<file path="src/rtl/keypad_scanner_if.sv">
// rtl/keypad_scanner_if.sv - keypad pin and key-event signal bundle for keypad_scanner
// master = scanner side, slave = board/consumer side.
interface keypad_scanner_if #(
   parameter int ROWS = 4,
   parameter int COLS = 4
);
   localparam int CODE_W = (ROWS * COLS > 1) ? $clog2(ROWS * COLS) : 1;

   logic [ROWS-1:0]   rows;
   logic [COLS-1:0]   columns;
   logic [CODE_W-1:0] key_code;
   logic              key_valid;
   logic              key_pressed;

   modport master (
      input  rows,
      output columns,
      output key_code,
      output key_valid,
      output key_pressed
   );

   modport slave (
      output rows,
      input  columns,
      input  key_code,
      input  key_valid,
      input  key_pressed
   );
endinterface

</file>
<file path="src/rtl/keypad_scanner.sv">
// rtl/keypad_scanner.sv - matrix keypad scanner with press/release debounce and key events
// Optional auto-repeat of the held key is built only when KEYPAD_REPEAT_EN is defined.
module keypad_scanner #(
   parameter int ROWS            = 4,
   parameter int COLS            = 4,
   parameter int SCAN_DIV        = 1000,
   parameter int DEBOUNCE_CYCLES = 20000,
   parameter int REPEAT_DELAY    = 5000000,
   parameter int REPEAT_RATE     = 1000000
) (
   input  logic                 clock,
   input  logic                 resetn,
   keypad_scanner_if.master     kp
);
   localparam int CODE_W = (ROWS * COLS > 1) ? $clog2(ROWS * COLS) : 1;
   localparam int CW     = (COLS > 1) ? $clog2(COLS) : 1;
   localparam int RW     = (ROWS > 1) ? $clog2(ROWS) : 1;
   localparam int DW     = $clog2(SCAN_DIV);
   localparam int DBW    = $clog2(DEBOUNCE_CYCLES + 1);

   if (ROWS < 1 || COLS < 1 || SCAN_DIV < 3 || DEBOUNCE_CYCLES < 1 ||
       REPEAT_DELAY < 1 || REPEAT_RATE < 1) begin : g_param_check
      $error("keypad_scanner: illegal parameter value");
   end

   typedef enum logic [1:0] {
      ST_SCAN     = 2'd0,
      ST_DEBOUNCE = 2'd1,
      ST_HELD     = 2'd2
   } state_t;

   state_t            state_q, state_d;
   logic [CW-1:0]     col_q, col_d, col_adv;
   logic [COLS-1:0]   columns_q, columns_d;
   logic [DW-1:0]     div_q, div_d;
   logic [DBW-1:0]    cnt_q, cnt_d;
   logic [RW-1:0]     row_q, row_d;
   logic [CODE_W-1:0] code_q, code_d;
   logic              valid_q, valid_d;
   logic              pressed_q, pressed_d;
   logic [ROWS-1:0]   rs1_q, rs_q;
   logic              any_low;
   logic [RW-1:0]     low_idx;
   logic              rs_sel;
   logic              release_hit;
`ifdef KEYPAD_REPEAT_EN
   logic [31:0]       rep_q, rep_d;
   logic              rep_first_q, rep_first_d;
`endif

   // Lowest-index closed row wins when several keys share the driven column.
   always_comb begin
      any_low = 1'b0;
      low_idx = '0;
      for (int i = ROWS - 1; i >= 0; i--) begin
         if (!rs_q[i]) begin
            any_low = 1'b1;
            low_idx = RW'(i);
         end
      end
   end

   assign col_adv     = (col_q == CW'(COLS - 1)) ? '0 : col_q + 1'b1;
   assign rs_sel      = rs_q[row_q];
   assign release_hit = (state_q == ST_HELD) && rs_sel &&
                        (cnt_q == DBW'(DEBOUNCE_CYCLES - 1));

   always_comb begin
      state_d   = state_q;
      col_d     = col_q;
      div_d     = div_q;
      cnt_d     = cnt_q;
      row_d     = row_q;
      code_d    = code_q;
      valid_d   = 1'b0;
      pressed_d = pressed_q;
`ifdef KEYPAD_REPEAT_EN
      rep_d       = '0;
      rep_first_d = 1'b1;
`endif
      case (state_q)
         ST_SCAN: begin
            if (div_q == DW'(SCAN_DIV - 1)) begin
               div_d = '0;
               if (any_low) begin
                  row_d   = low_idx;
                  cnt_d   = '0;
                  state_d = ST_DEBOUNCE;
               end else begin
                  col_d = col_adv;
               end
            end else begin
               div_d = div_q + 1'b1;
            end
         end
         ST_DEBOUNCE: begin
            if (rs_sel) begin
               state_d = ST_SCAN;
               col_d   = col_adv;
               cnt_d   = '0;
            end else if (cnt_q == DBW'(DEBOUNCE_CYCLES)) begin
               state_d   = ST_HELD;
               code_d    = CODE_W'(col_q) * CODE_W'(ROWS) + CODE_W'(row_q);
               valid_d   = 1'b1;
               pressed_d = 1'b1;
               cnt_d     = '0;
            end else begin
               cnt_d = cnt_q + 1'b1;
            end
         end
         ST_HELD: begin
            if (!rs_sel) begin
               cnt_d = '0;
            end else if (release_hit) begin
               pressed_d = 1'b0;
               state_d   = ST_SCAN;
               col_d     = col_adv;
               cnt_d     = '0;
            end else begin
               cnt_d = cnt_q + 1'b1;
            end
`ifdef KEYPAD_REPEAT_EN
            // A release completing this cycle suppresses any repeat pulse.
            if (!release_hit) begin
               rep_first_d = rep_first_q;
               if (rep_q == (rep_first_q ? 32'(REPEAT_DELAY - 1) : 32'(REPEAT_RATE - 1))) begin
                  valid_d     = 1'b1;
                  rep_d       = '0;
                  rep_first_d = 1'b0;
               end else begin
                  rep_d = rep_q + 1'b1;
               end
            end
`endif
         end
         default: begin
            state_d = ST_SCAN;
         end
      endcase
      columns_d = ~(COLS'(1) << col_d);
   end

   always_ff @(posedge clock) begin
      if (!resetn) begin
         state_q   <= ST_SCAN;
         col_q     <= '0;
         columns_q <= ~COLS'(1);
         div_q     <= '0;
         cnt_q     <= '0;
         row_q     <= '0;
         code_q    <= '0;
         valid_q   <= 1'b0;
         pressed_q <= 1'b0;
         rs1_q     <= '1;
         rs_q      <= '1;
`ifdef KEYPAD_REPEAT_EN
         rep_q       <= '0;
         rep_first_q <= 1'b1;
`endif
      end else begin
         state_q   <= state_d;
         col_q     <= col_d;
         columns_q <= columns_d;
         div_q     <= div_d;
         cnt_q     <= cnt_d;
         row_q     <= row_d;
         code_q    <= code_d;
         valid_q   <= valid_d;
         pressed_q <= pressed_d;
         rs1_q     <= kp.rows;
         rs_q      <= rs1_q;
`ifdef KEYPAD_REPEAT_EN
         rep_q       <= rep_d;
         rep_first_q <= rep_first_d;
`endif
      end
   end

   assign kp.columns     = columns_q;
   assign kp.key_code    = code_q;
   assign kp.key_valid   = valid_q;
   assign kp.key_pressed = pressed_q;
endmodule

</file>
<file path="src/flat_wrapper.sv">
// flat-port wrapper written by rule: the top's interface ports become plain ports
module keypad_scanner_flat 
#(
   parameter int ROWS            = 4,
   parameter int COLS            = 4,
   parameter int SCAN_DIV        = 1000,
   parameter int DEBOUNCE_CYCLES = 20000,
   parameter int REPEAT_DELAY    = 5000000,
   parameter int REPEAT_RATE     = 1000000
)
  (clock, resetn, kp_rows, kp_columns, kp_key_code, kp_key_valid, kp_key_pressed);
  keypad_scanner_if #(.ROWS(ROWS), .COLS(COLS)) kp_i ();
  input  logic clock;
  input  logic resetn;
  input wire logic [$bits(kp_i.rows)-1:0] kp_rows;
  output wire logic [$bits(kp_i.columns)-1:0] kp_columns;
  output wire logic [$bits(kp_i.key_code)-1:0] kp_key_code;
  output wire logic [$bits(kp_i.key_valid)-1:0] kp_key_valid;
  output wire logic [$bits(kp_i.key_pressed)-1:0] kp_key_pressed;
  assign kp_i.rows = kp_rows;
  assign kp_columns = kp_i.columns;
  assign kp_key_code = kp_i.key_code;
  assign kp_key_valid = kp_i.key_valid;
  assign kp_key_pressed = kp_i.key_pressed;
  keypad_scanner #(.ROWS(ROWS), .COLS(COLS), .SCAN_DIV(SCAN_DIV), .DEBOUNCE_CYCLES(DEBOUNCE_CYCLES), .REPEAT_DELAY(REPEAT_DELAY), .REPEAT_RATE(REPEAT_RATE)) u_core (.clock(clock), .resetn(resetn), .kp(kp_i));
endmodule
</file>
<file path="config.mk">
export PLATFORM = asap7
export DESIGN_NAME = keypad_scanner_flat
export DESIGN_NICKNAME = d
export VERILOG_FILES = /design/src/rtl/keypad_scanner_if.sv /design/src/rtl/keypad_scanner.sv /design/src/flat_wrapper.sv
export SDC_FILE = /design/constraint.sdc
export NUM_CORES = 1
export LEC_CHECK = 0
export BUFFER_PORTS_ARGS = -buffer_cell BUFx2_ASAP7_75t_R
export CORE_MARGIN = 1
export CORE_UTILIZATION = 50
export CORNER = BC
export DETAILED_ROUTE_END_ITERATION = 8
export PLACE_DENSITY = 0.7
export SLEW_MARGIN = 40
export SYNTH_ARGS = -nofsm -noshare
export SYNTH_HDL_FRONTEND = slang
export SYNTH_SLANG_ARGS = --single-unit
</file>
<file path="constraint.sdc">
# times in ps, capacitances in fF
create_clock -name clock -period 680 [get_ports clock]
set_input_delay 0 -clock clock [delete_from_list [all_inputs] [get_ports clock]]
set_output_delay 0 -clock clock [all_outputs]
set_load 3 [all_outputs]
</file>
==> key figures, run 1 <==
Power
  – PwrDens: 4854 mW/mm^2
  – Max rail drop VDD: roughly 1200 uV
  – Fraction of power spent switching nets: 21.84%
  – Net Sw Power: a little under 0.04 mW
  – Sequential Power Share: approximately 60%
  – Clock network power share: 33.8%
  – Internal power: 0.1404 mW
  – Combinational share of power: under 10%
  – Leakage: 23.51 nW

Yosys
  – Simple-gate share of the synthesized area: approximately a third
  – Post-synthesis compound-gate area fraction: 13.73%
  – Most used DFF post-synth: DFFHQNx1
  – Yosys top cell area share: 43.54%
  – Ys Warns: 1
  – Distinct cells, synth: 28
  – Mean post-synth cell area: approximately 0.13 um^2
  – Syn_nets: 250
  – FF+latch count, synth: just under 50
  – Post-synthesis xor/xnor area fraction: just under 4%
  – Adder and majority gate portion of the synthesized area: 0%
  – Post-synth top area cell: DFFHQNx1
  – Cells after Synth: approximately 240
  – Sequential share of the synthesized area: approximately 44%
  – Mapped Area: around 33 um^2
  – Largest family of logic cells by synthesized area: simple AND/OR/NAND/NOR gates
  – Synth area leaders: DFFHQNx1, NAND2x1, AND3x1
  – Async S/R FF share, synth: 0%

Flow run
  – Max-cap viol count: 0

CTS
  – CTS Hold Bufs: 17
  – Bufs on Longest Clock Path: 2
  – Number of buffers created by CTS: 5
  – CTS tree: done
  – Max H-tree Level: 2
  – Postcts setup bufs: 0
  – CTS clk-pin slew, worst paths: approximately 30 ps
  – Skew-Pair Late Insertion Delay: between 40 and 50 ps
  – CTS Root Cell: BUFx2
  – Sink Count: slightly below 50
  – Number of gates resized after cts: 0

Floorplan
  – Chip Width: roughly 10 um
  – Starting Density: between 50% and 60%
  – IO Count: 16
  – Die ar.: 102.0 um^2
  – Core box area: about 63 um^2
  – Die height: slightly above 10 um
  – # rows: 29

Drt
  – Drt via density: just over 6
  – M4 Wirelength: 29 um
  – M3 WL: approximately 210 um
  – Vias: 2,080
  – Drt total wl: around 460 um
  – Post-route ant nets: 0
  – Starting DRT DRC Count: 33
  – Drt first pass iters: 3
  – M2 wire length: between 200 and 250 um
  – Drt drc: 0
  – Wire per inst: approximately 1.4 um

Worst setup path
  – Critical path type: reg -> reg
  – Required time worst endpoint: roughly 720 ps
  – Setup crit start kind: flip-flop
  – CP max FO: 15
  – Reg-to-reg critical path startpoint: u_core.div_q[6]
  – Critical Path AT: 292 ps
  – CP endpoint kind: flip-flop
  – Crit. Startpoint: u_core.div_q[6]

STA
  – Setup violators final: 0
  – Worst Max-Slew Pin Slew: ~94 ps
  – Clock Skew: about 5.3 ps
  – RSZ-0062 raised after global routing: no
  – Max_slew headroom: around 71%
  – Min Tclk post-route: 249.6 ps
  – Final TNS setup: 0 ps
  – Final Hold Vio Count: 0
  – Fin crit share: between 30 and 40%
  – Fmax: approximately 4.0 GHz
  – Final Slew Violations: 0

Final layout
  – Fin area: about 37 um^2
  – Most frequent cells in the layout: DFFHQNx1, BUFx2, NAND2x1
  – Commonest non-fill, non-tap cell in the layout: DFFHQNx1
  – Final net count: between 200 and 300
  – Fillers: 315
  – Ratio of cells with drive above 1 in the final layout: around a third
  – ANT cells: 0
  – Area Growth Syn to Fin: 12.79%

Placed design
  – RD Place Congestion: ~0.53
  – Final HPWL DP: 326.7 um
  – Area after DPL: 34.95 um^2
  – Number of port buffers: 15

GRT
  – GRT Total Usage: under 10%
  – Grt ovf: 0
  – Vias in the first global route: roughly 1.9k
  – Largest net degree at the start of global routing: 31
  – First-pass GRT wire length: 795 um

Status
  – Outcome: complete, no violations

Hold path
  – Hold crit path type: in -> reg
  – Worst Hold Launch: resetn
==> critical path: stages, from the launching register on <==
cell      delay, ps
DFFHQNx1         53
OR4x1            35
OR4x1            33
OA211x2          40
AO221x1          28
OA21x2           32
AND2x4           24
==> flip-flops by register name, indices dropped and copies added, names as in the netlist <==
signal,count
u_core.cnt_q,15
u_core.col_q,2
u_core.div_q,10
u_core.kp.columns,4
u_core.kp.key_code,4
u_core.kp.key_pressed,1
u_core.kp.key_valid,1
u_core.row_q,2
u_core.rs1_q,4
u_core.rs_q,4
u_core.state_q,2
==> through the flow <==
stage	worst slack (ps)	power [mW]	util (%)	std cells	hold slack, ps
final	430.4	0.1797	58.76	335	5.766
after global routing	426.2	0.1848	58.76	335	2.087
after CTS	433.9	0.1807	58.76	335	1.514
after detailed placement	432.6	0.1211	55.47	310	11.50
after global placement	435.2	0.1211	55.47	310	11.42
after floorplan	443.5	0.1204	-	244	-0.8546
==> cells in the mapped netlist (4+ instances only) <==
cell,instances
OR3x1,12
XOR2x2,8
OR5x1,4
AO21x1,7
OR4x1,13
AND3x2,6
AND2x2,8
INVx1,26
OA21x2,8
OR2x2,5
BUFx2,5
NAND2x1,30
AND3x1,17
AND2x4,5
NOR2x1,6
OAI21x1,9
DFFHQNx1,49
OA211x2,12
==> area by class of cell <==
cell class / count / area (um^2) / area share (%)
clock buffer: 8 / 0.8311 / 2.245
inverter: 26 / 1.137 / 3.072
tap: 58 / 1.691 / 4.569
sequential: 49 / 14.29 / 38.60
multi-input combinational: 162 / 16.74 / 45.21
timing repair buffer: 32 / 2.333 / 6.302
==> power groups by stage <==
stage / Clock [mW] / Combinational (mW) / Sequential (mW)
after CTS: 0.0619 / 0.00864 / 0.110
after detailed placement: 0 / 0.00655 / 0.115
final: 0.0608 / 0.00865 / 0.110
after floorplan: 0 / 0.00599 / 0.114
after global routing: 0.0653 / 0.00909 / 0.110
after global placement: 0 / 0.00656 / 0.115
==> cell families (layout without fill, tap and decap cells) <==
| family | after synthesis | after routing |
|---|---|---|
| and+or+nand+nor | 113 | 113 |
| DFF | 49 | 49 |
| AOI/OAI and AO/OA | 41 | 41 |
| buffers and inverters | 33 | 66 |
| xor gates and xnor gates | 8 | 8 |
==> final timing paths <==
kind / to / slack (ps) / cells after the start
max reg2reg: u_core.cnt_q[12] / 430 / 6
max: u_core.cnt_q[12] / 430 / 6
min: u_core.div_q[4] / 6 / 3
min reg2reg: u_core.rs_q[1] / 32 / 1
==> routing by layer <==
| metal | global-route usage [%] | part of all wire, % | vias to the layer above |
|---|---|---|---|
| M5 | 1.691 | 2.0 | 0 |
| M2 | 14.54 | 46 | 1111 |
| M6 | 0 | 0 | 0 |
| M3 | 10.86 | 45 | 54 |
| M7 | 0 | 0 | - |
| M1 | - | - | 903 |
| M4 | 2.311 | 6.3 | 12 |
No activity file was read; power rests on OpenSTA's default activity.
==> run 2, diff against run 1 <==
- clock period: 680 -> 250 ps (I/O delays scaled with it)
==> run 2 against run 1 <==
Compared with the run above: sequential share of layout area fell by 0.33 points; global-route usage is essentially flat; worst hold slack worse by 4.2 ps; final cell count is 1.8% higher; via count decreased by 0.19%; largest cell class unchanged; clock power increased by 130%; critical endpoint is now u_core.cnt_q[7]; core utilization increased by 0.51 points.
==> key figures, run 2 (same netlist as run 1, synthesis figures left out) <==
STA
  – Fin crit share: 97.33% (+61 points)
  – RSZ-0062 raised after global routing: no
  – Setup violators final: 0 (unchanged)
  – Final Slew Violations: 0 (unchanged)
  – Worst Max-Slew Pin Slew: 82.87 ps (-11.34 ps)
  – Final Hold Vio Count: 0 (unchanged)
  – Fmax: 4.110 GHz (+2.6%)
  – Max_slew headroom: 74.10% (+3.5 points)
  – Clock Skew: 3.587 ps (-1.694 ps)
  – Final TNS setup: 0 ps (unchanged)
  – Min Tclk post-route: 243.3 ps (-6.261 ps)
  – Worst Setup Slack, final: 6.682 ps (-423.7 ps)

Final layout
  – Ratio of cells with drive above 1 in the final layout: 34.98% (+1.4 points)
  – Largest register FFs: 15 (unchanged)
  – Commonest non-fill, non-tap cell in the layout: DFFHQNx1
  – Area Growth Syn to Fin: 13.77%
  – Top Registers: u_core.cnt_q: 15 flops, u_core.div_q: 10 flops
  – Top reg by flops: u_core.cnt_q
  – Most frequent cells in the layout: DFFHQNx1, BUFx2, NAND2x1
  – Post-Layout Cell Count: 341 (+1.8%)
  – Fin area: 37.34 um^2 (+0.87%)
  – ANT cells: 0 (unchanged)
  – Final net count: 288 (+2.1%)

Placed design
  – RD Place Congestion: 0.5748 (+8.1%)
  – Final HPWL DP: 335.6 um (+2.7%)
  – Area after DPL: 35.47 um^2 (+1.5%)
  – Placed cells: 316 (+1.9%)
  – Pre-CTS WS: 8.389 ps (-424.2 ps)
  – Number of port buffers: 15 (unchanged)

Worst setup path
  – CP delay by family, top: simple AND/OR/NAND/NOR gates
  – Setup crit start kind: flip-flop
  – CP endpoint kind: flip-flop
  – CP max FO: 14 (-1)
  – Cells along the critical path: OR4x1, OR4x1, OA211x2, OR4x1, XOR2x2, AND2x4
  – Required time worst endpoint: 284 ps (-438 ps)
  – FF-to-FF path depth: 6 (unchanged)
  – Critical path type: reg -> reg
  – Slowest-stage cell, CP: DFFHQNx1
  – Most numerous cell on the critical path: OR4x1
  – Buf/Inv on CP: 0 (unchanged)
  – Slowest stage delay, CP: 50 ps (-3 ps)
  – Critical Path AT: 277 ps (-14 ps)
  – Crit. path cell count: 6 (unchanged)

Power
  – PwrDens: 12,390 mW/mm^2 (+160%)
  – Leakage: 23.99 nW (+2.0%)
  – Max rail drop VDD: 2566 uV (+110%)

Floorplan
  – Die ar.: 102.0 um^2 (unchanged)
  – IO Count: 16 (unchanged)
  – Core box area: 63.00 um^2 (unchanged)
  – # rows: 29 (unchanged)
  – Chip Width: 10.10 um (unchanged)
  – Starting Density: 52.10% (unchanged)
  – Die height: 10.10 um (unchanged)

Drt
  – M2 wire length: 213 um (+0.47%)
  – Post-route ant nets: 0 (unchanged)
  – M4 Wirelength: 35 um (+21%)
  – M3 WL: 201 um (-3.4%)
  – Drt drc: 0 (unchanged)
  – Drt total wl: 460 um (unchanged)
  – Drt via density: 6.088 (-1.9%)
  – Wire per inst: 1.349 um (-1.8%)
  – Vias: 2,076 (-0.19%)
  – Drt first pass iters: 2 (-1)
  – Starting DRT DRC Count: 22 (-33%)

GRT
  – GRT Total Usage: 5.996% (about the same)
  – Grt ovf: 0 (unchanged)
  – Global Route M2 Usage: 14.55% (+0.016 points)
  – First-pass GRT wire length: 788 um (-0.88%)
  – Vias in the first global route: 1,881 (-2.3%)
  – Largest net degree at the start of global routing: 31 (unchanged)
  – Grt peak-use layer: M2
  – GR Util M4: 2.271% (-0.041 points)
  – Routing usage on M3: 10.70% (-0.16 points)

CTS
  – CTS Root Cell: BUFx2
  – Bufs on Longest Clock Path: 2 (unchanged)
  – Number of gates resized after cts: 0 (unchanged)
  – Postcts setup bufs: 0 (unchanged)
  – CTS clk-pin slew, worst paths: 32 ps (+2 ps)
  – Number of buffers created by CTS: 5 (unchanged)
  – Max H-tree Level: 2 (unchanged)
  – CTS tree: done
  – Sink Count: 49 (unchanged)
  – Skew-Pair Late Insertion Delay: 41 ps (about the same)

Hold path
  – Hold crit path type: in -> reg
  – WHS Path Cells: 3 (unchanged)

Flow run
  – Max-cap viol count: 0 (unchanged)

Status
  – Outcome: complete, no violations
-- run 2: worst register-to-register path: cells and delay by family, from the launching register on --
family	cells	stage delay, ps
AOI/OAI and AO/OA	1	38
xor gates and xnor gates	1	28
DFF	1	50
and+or+nand+nor	4	120
-- run 2: cell type report --
class | instances | area [um^2]
sequential | 49 | 14.29
clock inverter | 1 | 0.07290
inverter | 26 | 1.137
timing repair buffer | 38 | 2.858
clock buffer | 7 | 0.5540
fill | 342 | 25.66
multi-input combinational | 162 | 16.74
tap | 58 | 1.691
-- run 2: where the power goes --
group	total, mW	internal, mW	switching, mW
Combinational	0.0257	0.0129	0.0128
Sequential	0.299	0.297	0.00242
Clock	0.138	0.0443	0.0937
-- run 2: what timing repair did --
item | 4_1_cts | 5_1_grt
endpoints found under the hold margin | 14 | 0
endpoints found under the setup margin | 0 | 1
hold buffers | 17 | 0
-- run 2: through the flow --
step	util, %	total power, mW	hold slack [ps]
detailed placement	56.31	0.3307	11.63
CTS	59.27	0.4654	0.7455
global placement	56.31	0.3306	11.41
floorplan	-	0.3275	-0.8546
global route	59.27	0.4740	2.527
finish	59.27	0.4626	1.603
-- run 2: final timing paths --
| kind | startpoint | to | slack, ps |
|---|---|---|---|
| max | u_core.div_q[7] | u_core.cnt_q[7] | 7 |
| max reg2reg | u_core.div_q[7] | u_core.cnt_q[7] | 7 |
| min | resetn | u_core.rs_q[2] | 2 |
| min reg2reg | u_core.rs1_q[3] | u_core.rs_q[3] | 31 |
-- run 2: per-layer routing --
layer	vias to the layer above	part of all wire [%]
M7	-	0
M6	0	0
M5	0	2.2
M4	14	7.6
M3	74	44
M2	1073	46
M1	915	-
